==> src/rtl/ser_comm_pkg.sv <==
// Shared types and constants for the bit-serial frame receiver/forwarder.
package ser_comm_pkg;

  typedef enum logic {
    HUNT = 1'b0,
    DATA = 1'b1
  } state_t;

  localparam logic [7:0] FLAG_BYTE  = 8'h7E;
  localparam logic [7:0] ABORT_BYTE = 8'h81;

endpackage

==> src/rtl/ser_pattern_shreg.sv <==
// 8-bit serial pattern window with synchronous clear and flag/abort compare.
// Abort compare exists only when SER_ABORT_DETECT_EN is defined.
module ser_pattern_shreg
  import ser_comm_pkg::*;
(
  input  logic       clk,
  input  logic       rst,
  input  logic       din,
  input  logic       clr,
  output logic [7:0] win_next,
  output logic       is_flag,
  output logic       is_abort
);

  logic [7:0] shreg;

  assign win_next = {shreg[6:0], din};
  assign is_flag  = (win_next == FLAG_BYTE);

`ifdef SER_ABORT_DETECT_EN
  assign is_abort = (win_next == ABORT_BYTE);
`else
  assign is_abort = 1'b0;
`endif

  // NOTE: sequential state uses non-blocking assignments so every register
  // samples pre-edge values regardless of process evaluation order.
  always_ff @(posedge clk or negedge rst) begin
    if (!rst)      shreg <= '0;
    else if (clr)  shreg <= '0;
    else           shreg <= win_next;
  end

endmodule

==> src/rtl/ser_communication.sv <==
// Bit-serial frame receiver: hunts for flag 0x7E, forwards PAYLOAD_BITS bits.
// Define SER_ABORT_DETECT_EN to drop frames on an in-payload 0x81 abort byte.
module ser_communication
  import ser_comm_pkg::*;
#(
  parameter int PAYLOAD_BITS = 96,
  parameter int CNT_W        = 7
) (
  input  logic clk,
  input  logic rst,
  input  logic RcIn,
  output logic txOut,
  output logic txValid,
  output logic txAbort
);

  state_t             state, state_d;
  logic [CNT_W-1:0]   cnt, cnt_d;
  logic               tx_out_d, tx_valid_d, tx_abort_d;
  logic               clr;
  logic [7:0]         win_next;
  logic               is_flag, is_abort;

  ser_pattern_shreg u_shreg (
    .clk      (clk),
    .rst      (rst),
    .din      (RcIn),
    .clr      (clr),
    .win_next (win_next),
    .is_flag  (is_flag),
    .is_abort (is_abort)
  );

  // NOTE: every output of this block gets a default first, so no path can
  // leave a variable unassigned and infer a latch.
  always_comb begin
    state_d    = state;
    cnt_d      = cnt;
    tx_out_d   = txOut;
    tx_valid_d = 1'b0;
    tx_abort_d = 1'b0;
    clr        = 1'b0;
    unique case (state)
      HUNT: begin
        if (is_flag) begin
          state_d = DATA;
          cnt_d   = '0;
          clr     = 1'b1;
        end
      end
      DATA: begin
        if (is_abort) begin
          // Abort wins over a normal end on the final payload bit.
          tx_abort_d = 1'b1;
          state_d    = HUNT;
          cnt_d      = '0;
          clr        = 1'b1;
        end else begin
          tx_out_d   = win_next[0];
          tx_valid_d = 1'b1;
          if (cnt == CNT_W'(PAYLOAD_BITS - 1)) begin
            // Window restarts from zero so the next flag must arrive whole.
            state_d = HUNT;
            cnt_d   = '0;
            clr     = 1'b1;
          end else begin
            cnt_d = cnt + 1'b1;
          end
        end
      end
      default: state_d = HUNT;
    endcase
  end

  always_ff @(posedge clk or negedge rst) begin
    if (!rst) begin
      state   <= HUNT;
      cnt     <= '0;
      txOut   <= 1'b0;
      txValid <= 1'b0;
      txAbort <= 1'b0;
    end else begin
      state   <= state_d;
      cnt     <= cnt_d;
      txOut   <= tx_out_d;
      txValid <= tx_valid_d;
      txAbort <= tx_abort_d;
    end
  end

endmodule

==> config.mk <==
export PLATFORM = ihp-sg13g2
export DESIGN_NAME = ser_communication
export DESIGN_NICKNAME = d
export VERILOG_FILES = /design/src/rtl/ser_comm_pkg.sv /design/src/rtl/ser_pattern_shreg.sv /design/src/rtl/ser_communication.sv
export SDC_FILE = /design/constraint.sdc
export NUM_CORES = 1
export LEC_CHECK = 0
export ABC_AREA = 1
export ABC_CLOCK_PERIOD_IN_PS = 830
export BUFFER_PORTS_ARGS = -buffer_cell sg13g2_buf_1
export CAP_MARGIN = 20
export CELL_PAD_IN_SITES_DETAIL_PLACEMENT = 0
export CELL_PAD_IN_SITES_GLOBAL_PLACEMENT = 1
export CORE_AREA = 18 18 81 84
export DETAILED_ROUTE_END_ITERATION = 8
export DIE_AREA = 0 0 99 102
export PLACE_DENSITY = 0.63
export SLEW_MARGIN = 5
export SYNTH_ARGS = -nofsm -noshare
export SYNTH_HDL_FRONTEND = slang
export SYNTH_SLANG_ARGS = --single-unit
==> constraint.sdc <==
create_clock -name clk -period 0.83 [get_ports clk]
set_input_delay 0.083 -clock clk [delete_from_list [all_inputs] [get_ports clk]]
set_output_delay 0.083 -clock clk [all_outputs]
set_load 0.01 [all_outputs]
# --- Word level (Yosys, flattened, before mapping) ---
# Index checks and enable logic that the tools add are counted.
totals:
  ff_bits: 17
  input_bits: 3
  out_inout_bits: 3
  wordCells: 20
op_classes:
  n_addsub: 1
  eq_ne: 3
  muxes: 10
  bitwise: 1
op_table:
  columns: ["op", "n"]
  rows:
  - ["$mux 7", 3]
  - ["$pmux 7 s2", 1]
  - ["$eq 8x7->1 const B", 1]
  - ["$add 7x1->7 const B", 1]
  - ["$eq 7x7->1 const B", 1]
  - ["$mux 1", 4]
  - ["$pmux 1 s2", 2]
  - ["$ne 2x2->1 const B", 1]
  - ["$not 1->1", 1]

# --- Longest topological paths before layout ---
# Gate-level depths: netlist (run 1).
depth:
  ltp_word: 4
  depth_mapped: 7
  depth_no_buf: 7

# --- By module ---
# Synthesis (run 1) repeated with hierarchy kept, for this count alone.
unflattened:
  hier_cells: 88
  hier_area_um2: 1480.5
by_module_without_submodules:
  columns: ["mod", "instances", "cells_each", "area_each_um2", "seq_area_each_um2"]
  rows:
  - ["ser_communication", 1, 60, 958.0, 538.9]
  - ["ser_pattern_shreg", 1, 28, 522.5, 342.9]

# --- Worst setup path before layout (run 1) ---
# No wires, ideal clock.
synth_path:
  path_type: "reg-to-reg"
  from: "reg cnt[0]"
  to: "reg cnt[5]"
  setup_time_ns: 0.119
  t_arrival_ns: 0.690
  required_ns: 0.711
  setup_slack_ns: 0.021
  stages_incl_launch_ff: 8
  path_buffers: 0
  period_less_slack_ns: 0.809
  cell_sequence: "dfrbpq_1 nand2_2 nor3_2 nand2_2 o21ai_1 inv_1 nand2_1 nand2_1"
synth_via:
  elab_chain_len: 3
  word_cells_on_any_way: 4
  classes_between: "add/sub (1); eq/ne (1); mux (2)"
synth_lines:
  columns: ["element", "line", "source"]
  rows:
  - ["start, declared", "ser_communication.sv:18", "logic [CNT_W-1:0] cnt, cnt_d;"]
  - ["start signal, assigned", "ser_communication.sv:84", "cnt <= cnt_d;"]
  - ["$add 7x1->7 / $eq 7x7->1 (equally long branches)", "ser_communication.sv:67, ser_communication.sv:61", null]
  - ["$mux 7 (*)", "ser_communication.sv:61", "if (cnt == CNT_W'(PAYLOAD_BITS - 1)) begin"]
  - ["$pmux 7 s2 (*)", "ser_communication.sv:43", "unique case (state)"]
# Mark *: on every way between the ends. The rest lies on a longest branch, timed or not.
# A chain may end at the register's enable or synchronous reset.

# --- Worst setup path after layout (run 1) ---
layout_path:
  from: "reg cnt[0]"
  to: "reg u_shreg.shreg[1]"
layout_via:
  elab_chain_len: 4
layout_lines:
  columns: ["element", "line", "source"]
  rows:
  - ["$eq 7x7->1", "ser_communication.sv:61", null]
  - ["$mux 1", "ser_communication.sv:61", null]
  - ["$pmux 1 s2", "ser_communication.sv:43", null]
  - ["$mux 7", "ser_pattern_shreg.sv:30", "else if (clr) shreg <= '0;"]
  - ["end signal, assigned", "ser_pattern_shreg.sv:31", "else shreg <= win_next;"]
  - ["end, declared", "ser_pattern_shreg.sv:15", "logic [7:0] shreg;"]
# No other way between the ends.

==> qor.csv, run 1 <==
metric,value,unit
clock sink count,17,
Congestion Overflow GR,0,
crit end category,flop,
Area growth syn-to-layout,19.6,%
CTS HTree Levels,2,
TAP cells,0,
critical path cell sequence,nand2_2 > nor3_2 > nand4_1 > nand2_2 > a21oi_1,
Post-Synthesis Cells,81,
register area share after synthesis,0.609,
min Tclk post-route,0.865,ns
global-route wire length before repair,3.58,mm
Slew headroom,0.922,
"Core Util, Final",0.408,
number of global-route vias before repair,615,
GPL Wtd Cong,0.468,
worst skew pair latency,0.18,ns
Worst Path Required,0.89,ns
"Avg Cell Area, Syn",16.9,sq um
worst slew pin tran,0.196,ns
Fillers,267,
syn_nets,84,
PnR Total Power,1.44,mW
overall global routing resource usage,0.0335,
DIE WIDTH,99,um
Final Cycle Share,1.04,
CP peak stage delay,0.20,ns
Yosys Warn Count,1,
Detailed Place HPWL,1.45,mm
Initial DRC Count,7,
max-fanout violation count,0,
via count,576,
Core Area,0.00401,sq mm
initial antenna violation count,0,
Crit Path Max Fanout,8,
worst setup margin,-0.0353,ns
Multi-input gate area,452,sq um
Routed Antenna Nets,0,
Pleak,153,nW
# nets final,108,
largest net degree at the start of global routing,9,
Fmax,1160,MHz
final count of pins violating max slew,0,
final setup vio count,9,
CTS tree,built,
clock skew,0.0103,ns
fin area,0.00164,sq mm
DR WL/cell,19.3,um
ant diodes,0,
register area,835,sq um
clock buffer count from CTS,5,
maxcap violations,0,
Max VDD drop,4.77,mV
post-synthesis register bit count,17,
Slowest cell on crit path,dfrbpq_1,
CTS root buf,buf_2,
Worst Path Arrival,0.92,ns
PortBufs,4,
final hold violation count,0,
WHS,0.0911,ns
ratio of cells with drive above 1 in the final layout,0.274,
post-synthesis cell area,0.00137,sq mm
row cnt,17,
area of placed instances,0.00147,sq mm
worst setup path class,reg2reg,
CP dominant cell by count,nand2_2,
failing checks,setup timing,
cts-stage hold buffer count,0,
via/cell ratio,5.43,
most frequent cells in the layout,"inv_1 (17), dfrbpq_1 (16), buf_1 (15), buf_2 (8)",
Die Footprint,0.0101,sq mm
deepest clock path buffer count,2,
pwr dens,881,mW/mm^2
Startpoint Class,flop,
run status,"complete, but fails checks",
"CTS clk-pin slew, worst paths",0.06,ns
Die Ht,102,um
Hold Crit Class,in2reg,
"most common cell after layout, fill and taps aside",inv_1,
initial core utilization,0.341,
Yosys cell types,17,
routed wire length,2.05,mm
RSZ-0062 raised after global routing,yes,
DR DRC count,0,
DP Worst Slack,-0.0265,ns
DR pass1 iterations,2,
io pins,6,
==> cell usage after synthesis <==
library cell | n | share of area
a21oi_1 | 10 | 0.066
buf_1 | 1 | 0.0053
buf_2 | 1 | 0.0066
buf_8 | 1 | 0.017
dfrbpq_1 | 17 | 0.61
inv_1 | 17 | 0.068
nand2_1 | 6 | 0.032
nand2_2 | 4 | 0.032
nand2b_1 | 1 | 0.0066
nand3_1 | 5 | 0.033
nand4_1 | 1 | 0.0080
nor2_1 | 5 | 0.027
nor3_2 | 1 | 0.012
nor4_1 | 2 | 0.016
o21ai_1 | 7 | 0.046
tielo | 1 | 0.0053
xnor2_1 | 1 | 0.011
==> critical path, delay by kind of cell (launching register included) <==
family             cells  cell delay [ns]
DFF                    1             0.20
AOI/OAI and AO/OA      1             0.08
and+or+nand+nor        4             0.46
==> flip-flops by register name, summed over array words and instances (netlist names) <==
name and flops:
u_shreg.shreg 7, txOut 1, cnt 7, txValid 1, state 1
==> power by group <==
group          switching [mW]  internal (mW)
combinational          0.0243         0.0109
clock                   0.193          0.131
sequential            0.00368           1.08
total                   0.221           1.22
==> cell families after synthesis <==
family | share of synthesized area
xor gates and xnor gates | 0.0106
other | 0.00531
and+or+nand+nor | 0.166
buffers and inverters | 0.0968
DFF | 0.609
AOI/OAI and AO/OA | 0.113
==> area by class of cell <==
| class | count | area share |
|---|---|---|
| Sequential cell | 17 | 0.510 |
| Clock inverter | 3 | 0.00998 |
| Clock buffer | 5 | 0.0277 |
| Tie cell | 1 | 0.00443 |
| Inverter | 17 | 0.0599 |
| Timing Repair Buffer | 20 | 0.112 |
| Multi-Input combinational cell | 43 | 0.276 |
==> final timing paths <==
kind / start / to / slack [ns] / cells past startpoint
max: cnt[0] / u_shreg.shreg[1] / -0.04 / 5
max reg2reg: cnt[0] / u_shreg.shreg[1] / -0.04 / 5
min reg2reg: u_shreg.shreg[5] / u_shreg.shreg[6] / 0.28 / 2
min: RcIn / u_shreg.shreg[0] / 0.09 / 3
min in group asynchronous: rst / u_shreg.shreg[5] / 0.12 / 1
max in group asynchronous: rst / txOut / 0.45 / 2
==> metrics by stage <==
step	TNS, ns	std cells
after global placement	0	93
after CTS	-0.274	103
after global routing	-1.08	106
after detailed placement	-0.0265	93
final	-0.206	106
after floorplan	0	81
==> per-layer routing <==
layer | global-route usage | wire [um] | up-vias | part of all wire
Metal3 | 0.0569 | 934 | 5 | 0.46
Metal4 | 0 | 9 | 0 | 0.0044
Metal5 | 0 | 0 | - | 0
Metal2 | 0.0790 | 1110 | 256 | 0.54
Metal1 | - | - | 315 | -
==> repair_timing <==
item	4_1_cts	5_1_grt
pin swaps	1	6
setup buffers	2	3
resized for setup	4	11
endpoints found under the setup margin	9	15
No activity file was read; power rests on OpenSTA's default activity.
==> run 2, diff against run 1 <==
==> constraint.sdc (replaced) <==
create_clock -name clk -period 0.83 [get_ports clk]
set_input_delay 0.166 -clock clk [delete_from_list [all_inputs] [get_ports clk]]
set_output_delay 0.166 -clock clk [all_outputs]
set_load 0.01 [all_outputs]
==> run 2 against run 1 <==
  * Sequential share of layout area is 0.23 points lower
  * Maximum frequency grew 1.7%
  * Clock skew fell by 0.0019 ns
  * Largest cell class unchanged
  * Flip-flop and latch count is the same
  * Critical path type unchanged
  * Non-clock buffer count rose by 6
  * The flow still finishes with violations (setup timing)
==> qor.csv, run 2 (same netlist as run 1, synthesis figures left out) <==
metric,value,unit
run status,"complete, but fails checks",
failing checks,setup timing,
Detailed Place HPWL,1.46,mm
routed wire length,2.09,mm
area of placed instances,0.00148,sq mm
final hold violation count,0,
fin area,0.00165,sq mm
DIE WIDTH,99,um
largest net degree at the start of global routing,9,
PortBufs,4,
R2R setup slack,-0.02,ns
deepest clock path buffer count,2,
post-route insts no fill,112,
Worst Setup SP,cnt[0],
worst slew pin tran,0.141,ns
"most common cell after layout, fill and taps aside",buf_1,
DR WL/cell,18.7,um
final count of pins violating max slew,0,
via/cell ratio,5.16,
worst skew pair latency,0.18,ns
clock sink count,17,
CP Capture Point,cnt[6],
Hold Crit Class,in2async,
# nets final,114,
"CTS clk-pin slew, worst paths",0.06,ns
ant diodes,0,
initial core utilization,0.341,
Slew headroom,0.944,
Crit Path Max Fanout,4,
Congestion Overflow GR,0,
DP Worst Slack,-0.0723,ns
min Tclk post-route,0.850,ns
Routed Antenna Nets,0,
worst setup margin,-0.0205,ns
cts-stage hold buffer count,0,
DR pass1 iterations,3,
pwr dens,875,mW/mm^2
Core Area,0.00401,sq mm
Die Footprint,0.0101,sq mm
TAP cells,0,
WHS,0.200,ns
CTS HTree Levels,2,
Initial DRC Count,33,
FF-to-FF End,cnt[6],
clock buffer count from CTS,5,
GPL Wtd Cong,0.469,
Final Cycle Share,1.02,
crit end category,flop,
clock skew,0.00840,ns
R2R cell count,6,
most frequent cells in the layout,"buf_1 (22), inv_1 (15), dfrbpq_1 (15), a21oi_1 (9), buf_2 (8)",
via count,578,
Startpoint Class,flop,
ratio of cells with drive above 1 in the final layout,0.232,
CTS tree,built,
Max VDD drop,5.71,mV
row cnt,17,
maxcap violations,0,
Worst Path Arrival,0.93,ns
global-route wire length before repair,3.63,mm
Worst Path Required,0.91,ns
"Core Util, Final",0.411,
worst reg2reg path startpoint,cnt[0],
largest registers,"cnt: 7 flops, u_shreg.shreg: 7 flops",
Pleak,152,nW
CTS root buf,buf_2,
Area growth syn-to-layout,20.4,%
overall global routing resource usage,0.0340,
final setup vio count,3,
Fmax,1180,MHz
Placed Instances,96,
DR DRC count,0,
worst setup path class,reg2reg,
io pins,6,
initial antenna violation count,0,
Die Ht,102,um
number of global-route vias before repair,620,
max-fanout violation count,0,
RSZ-0062 raised after global routing,yes,
## run 2: changes by cell type in the layout (fill, tap and decap cells not counted), sizes merged
| cell | change |
|---|---|
| buf | +6 |
## run 2: final cells by class
| cell class | count | area, sq um |
|---|---|---|
| Timing Repair Buffer | 26 | 210 |
| Sequential cell | 17 | 836 |
| Tie cell | 1 | 7.26 |
| Clock buffer | 5 | 45.4 |
| Multi-Input combinational cell | 43 | 430 |
| Inverter | 17 | 102 |
| Clock inverter | 3 | 16.3 |
| Fill cell | 258 | 2360 |
## run 2: repair_timing
item / CTS / global route
setup endpoints to repair: 12 / 15
resized for setup: 4 / 8
hold endpoints to repair: 0 / 0
setup buffers: 4 / 5
pin swaps: 1 / 7
## run 2: per-stage QoR
stage | setup TNS (ns) | total power [mW]
after floorplan | 0 | 1.11
after global placement | -0.259 | 1.13
after detailed placement | -0.551 | 1.13
after CTS | -0.0710 | 1.45
after global routing | -1.01 | 1.50
final | -0.0535 | 1.44
## run 2: per-layer routing
layer | track usage | vias to the layer above | wire length (um)
Metal1 | - | 327 | -
Metal2 | 0.0912 | 251 | 1220
Metal3 | 0.0491 | 0 | 871
Metal4 | 0 | 0 | 0
Metal5 | 0 | - | 0
## run 2: critical path: stages, from the launching register on
cell and delay (ns):
dfrbpq_2 0.20, nand2_2 0.06, nor3_2 0.11, nand2_2 0.09, o21ai_1 0.13, buf_1 0.10, o21ai_1 0.06
## run 2: where the power goes
group	total, mW	switching [mW]	internal, mW
combinational	0.0358	0.0243	0.0115
clock	0.322	0.191	0.131
sequential	1.08	0.00449	1.08
## run 2: how the worst min path moves through the flow
stage | start | endpoint | slack (ns) | cells past startpoint
floorplan | state | txValid | 0.19 | 0
global placement | u_shreg.shreg[0] | u_shreg.shreg[1] | 0.26 | 2
detailed placement | u_shreg.shreg[1] | u_shreg.shreg[2] | 0.26 | 2
CTS | rst | u_shreg.shreg[5] | 0.19 | 1
global route | rst | u_shreg.shreg[5] | 0.18 | 1
finish | rst | u_shreg.shreg[5] | 0.20 | 1
==> run 3, diff against run 2 <==
- ABC_AREA: 1 -> not set
- PLACE_DENSITY: 0.63 -> 0.62
==> run 3 against run 2 <==
  * The run still ends with setup timing unresolved
  * Power shrank 0.79%
  * Sequential power hardly changed
  * Worst hold slack worse by 0.026 ns
  * Combinational power decreased by 7.5%
  * Die area is the same
  * Register-to-register slack got worse by 0.05 ns
  * Via count shrank 5.9%
  * First-iteration DRC count down 21%
  * Non-clock buffer count is 2 lower
  * Critical path depth decreased by 2
  * Critical path type unchanged
  * Largest cell class unchanged
==> qor.csv, run 3 <==
metric,value,unit
run status,"complete, but fails checks",
failing checks,setup timing,
"most common cell after layout, fill and taps aside",buf_1,
Final Cycle Share,1.08,
Area growth syn-to-layout,17.4,%
TAP cells,0,
maxcap violations,0,
post-route insts no fill,100,
Routed Antenna Nets,0,
Worst Path Required,0.91,ns
largest registers,"cnt: 7 flops, u_shreg.shreg: 7 flops",
Placed Instances,92,
largest net degree at the start of global routing,9,
syn_nets,75,
Metal3 wire length,794,um
worst slew pin tran,0.150,ns
number of global-route vias before repair,575,
Startpoint Class,flop,
post-synth top area share,0.608,
Yosys cell types,19,
overall global routing resource usage,0.0313,
via/cell ratio,5.44,
Worst Path Arrival,0.98,ns
FF-to-FF End,u_shreg.shreg[3],
CTS root buf,buf_2,
most frequent cells in the layout,"buf_1 (21), dfrbpq_1 (13), and2_1 (7), nand2_1 (7), buf_2 (7)",
final count of pins violating max slew,0,
WHS,0.175,ns
clock sink count,17,
global-route wire length before repair,3.33,mm
Main synth FF type,dfrbpq_1,
GPL Wtd Cong,0.449,
Detailed Place HPWL,1.43,mm
DIE WIDTH,99,um
initial antenna violation count,0,
R2R setup slack,-0.07,ns
final setup vio count,14,
"count leader, synth",dfrbpq_1,
io pins,6,
max layer used,Metal4,
ant diodes,0,
worst reg2reg path startpoint,u_shreg.shreg[0],
Yosys Warn Count,1,
worst skew pair latency,0.19,ns
cts-stage hold buffer count,0,
synth cell count leaders,"dfrbpq_1 (17), nand2_1 (12), and2_1 (8)",
worst setup margin,-0.0676,ns
ratio of cells with drive above 1 in the final layout,0.200,
DP Worst Slack,-0.0769,ns
RSZ-0062 raised after global routing,yes,
"top cells by area, synth","dfrbpq_1 (61%), nand2_1 (6.4%), and2_1 (5.3%), nand4_1 (4.0%), o21ai_1 (4.0%)",
pwr dens,890,mW/mm^2
final hold violation count,0,
crit end category,flop,
DR pass1 iterations,4,
Metal4 wire length,7,um
"Avg Cell Area, Syn",19.0,sq um
Pleak,152,nW
row cnt,17,
# nets final,102,
min Tclk post-route,0.898,ns
deepest clock path buffer count,2,
setup_tns,-0.680,ns
clock buffer count from CTS,5,
"CTS clk-pin slew, worst paths",0.05,ns
DRT Metal2 WL,1.12,mm
Max VDD drop,3.01,mV
post-synthesis register bit count,17,
Congestion Overflow GR,0,
via count,544,
routed wire length,1.92,mm
post-synthesis cell type with the largest combined area,dfrbpq_1,
Core Area,0.00401,sq mm
Die Ht,102,um
CTS tree,built,
Post-Synthesis Cells,72,
Fmax,1110,MHz
Initial DRC Count,26,
clock skew,0.00305,ns
Crit Path Max Fanout,6,
post-synthesis cell area,0.00137,sq mm
Slew headroom,0.940,
register area share after synthesis,0.608,
worst setup path class,reg2reg,
R2R cell count,4,
PortBufs,4,
Post-CTS Setup Inserts,0,
initial core utilization,0.342,
CTS HTree Levels,2,
Die Footprint,0.0101,sq mm
max-fanout violation count,0,
DR DRC count,0,
DR WL/cell,19.2,um
Hold Crit Class,in2async,
-- run 3: final cells by class --
cell class / count / area (sq um)
sequential: 17 / 840
fill: 274 / 2400
clock inverter: 3 / 16.3
tie: 1 / 7.26
inverter: 2 / 10.9
timing repair buffer: 24 / 185
multi-input combinational: 48 / 503
clock buffer: 5 / 45.4
-- run 3: worst max path at each step --
stage | startpoint | to | slack (ns) | cells after the start
after floorplan | cnt[3] | u_shreg.shreg[1] | -0.04 | 4
after global placement | u_shreg.shreg[0] | cnt[5] | -0.07 | 5
after detailed placement | u_shreg.shreg[1] | cnt[5] | -0.08 | 5
after CTS | u_shreg.shreg[0] | u_shreg.shreg[2] | -0.08 | 4
after global routing | u_shreg.shreg[0] | u_shreg.shreg[5] | -0.13 | 4
final | u_shreg.shreg[0] | u_shreg.shreg[3] | -0.07 | 4
-- run 3: worst max-delay path, cell delays in order, from the launching register on --
cell,delay [ns]
dfrbpq_1,0.19
and4_1,0.16
nand4_1,0.15
mux2_2,0.21
and2_1,0.08
-- run 3: logic make-up after synthesis --
kind of cell | share of synthesized area
and+or+nand+nor | 0.242
DFF | 0.608
AOI/OAI and AO/OA | 0.0397
buffers and inverters | 0.0344
xor gates and xnor gates | 0.0424
muxes | 0.0278
other | 0.00530
-- run 3: power by group --
part           total [mW]  internal (mW)  switching (mW)
logic              0.0331         0.0151          0.0180
clock network       0.309          0.130           0.179
registers            1.09           1.08         0.00532
-- run 3: per-stage QoR --
step                      cell area [sq um]   util  total power, mW
after floorplan                        1380      -             1.11
after global placement                 1520  0.379             1.13
after detailed placement               1520  0.379             1.14
after CTS                              1600  0.398             1.44
after global routing                   1610  0.401             1.49
final                                  1610  0.401             1.43
-- run 3: timing repair --
item,CTS,global route
pin swaps,6,7
gates resized for setup,4,4
hold endpoints to repair,0,0
endpoints found under the setup margin,15,15
-- run 3: metal layers --
metal | vias up | track usage
Metal1 | 308 | -
Metal2 | 234 | 0.0809
Metal4 | 0 | 0
Metal5 | - | 0
Metal3 | 2 | 0.0476
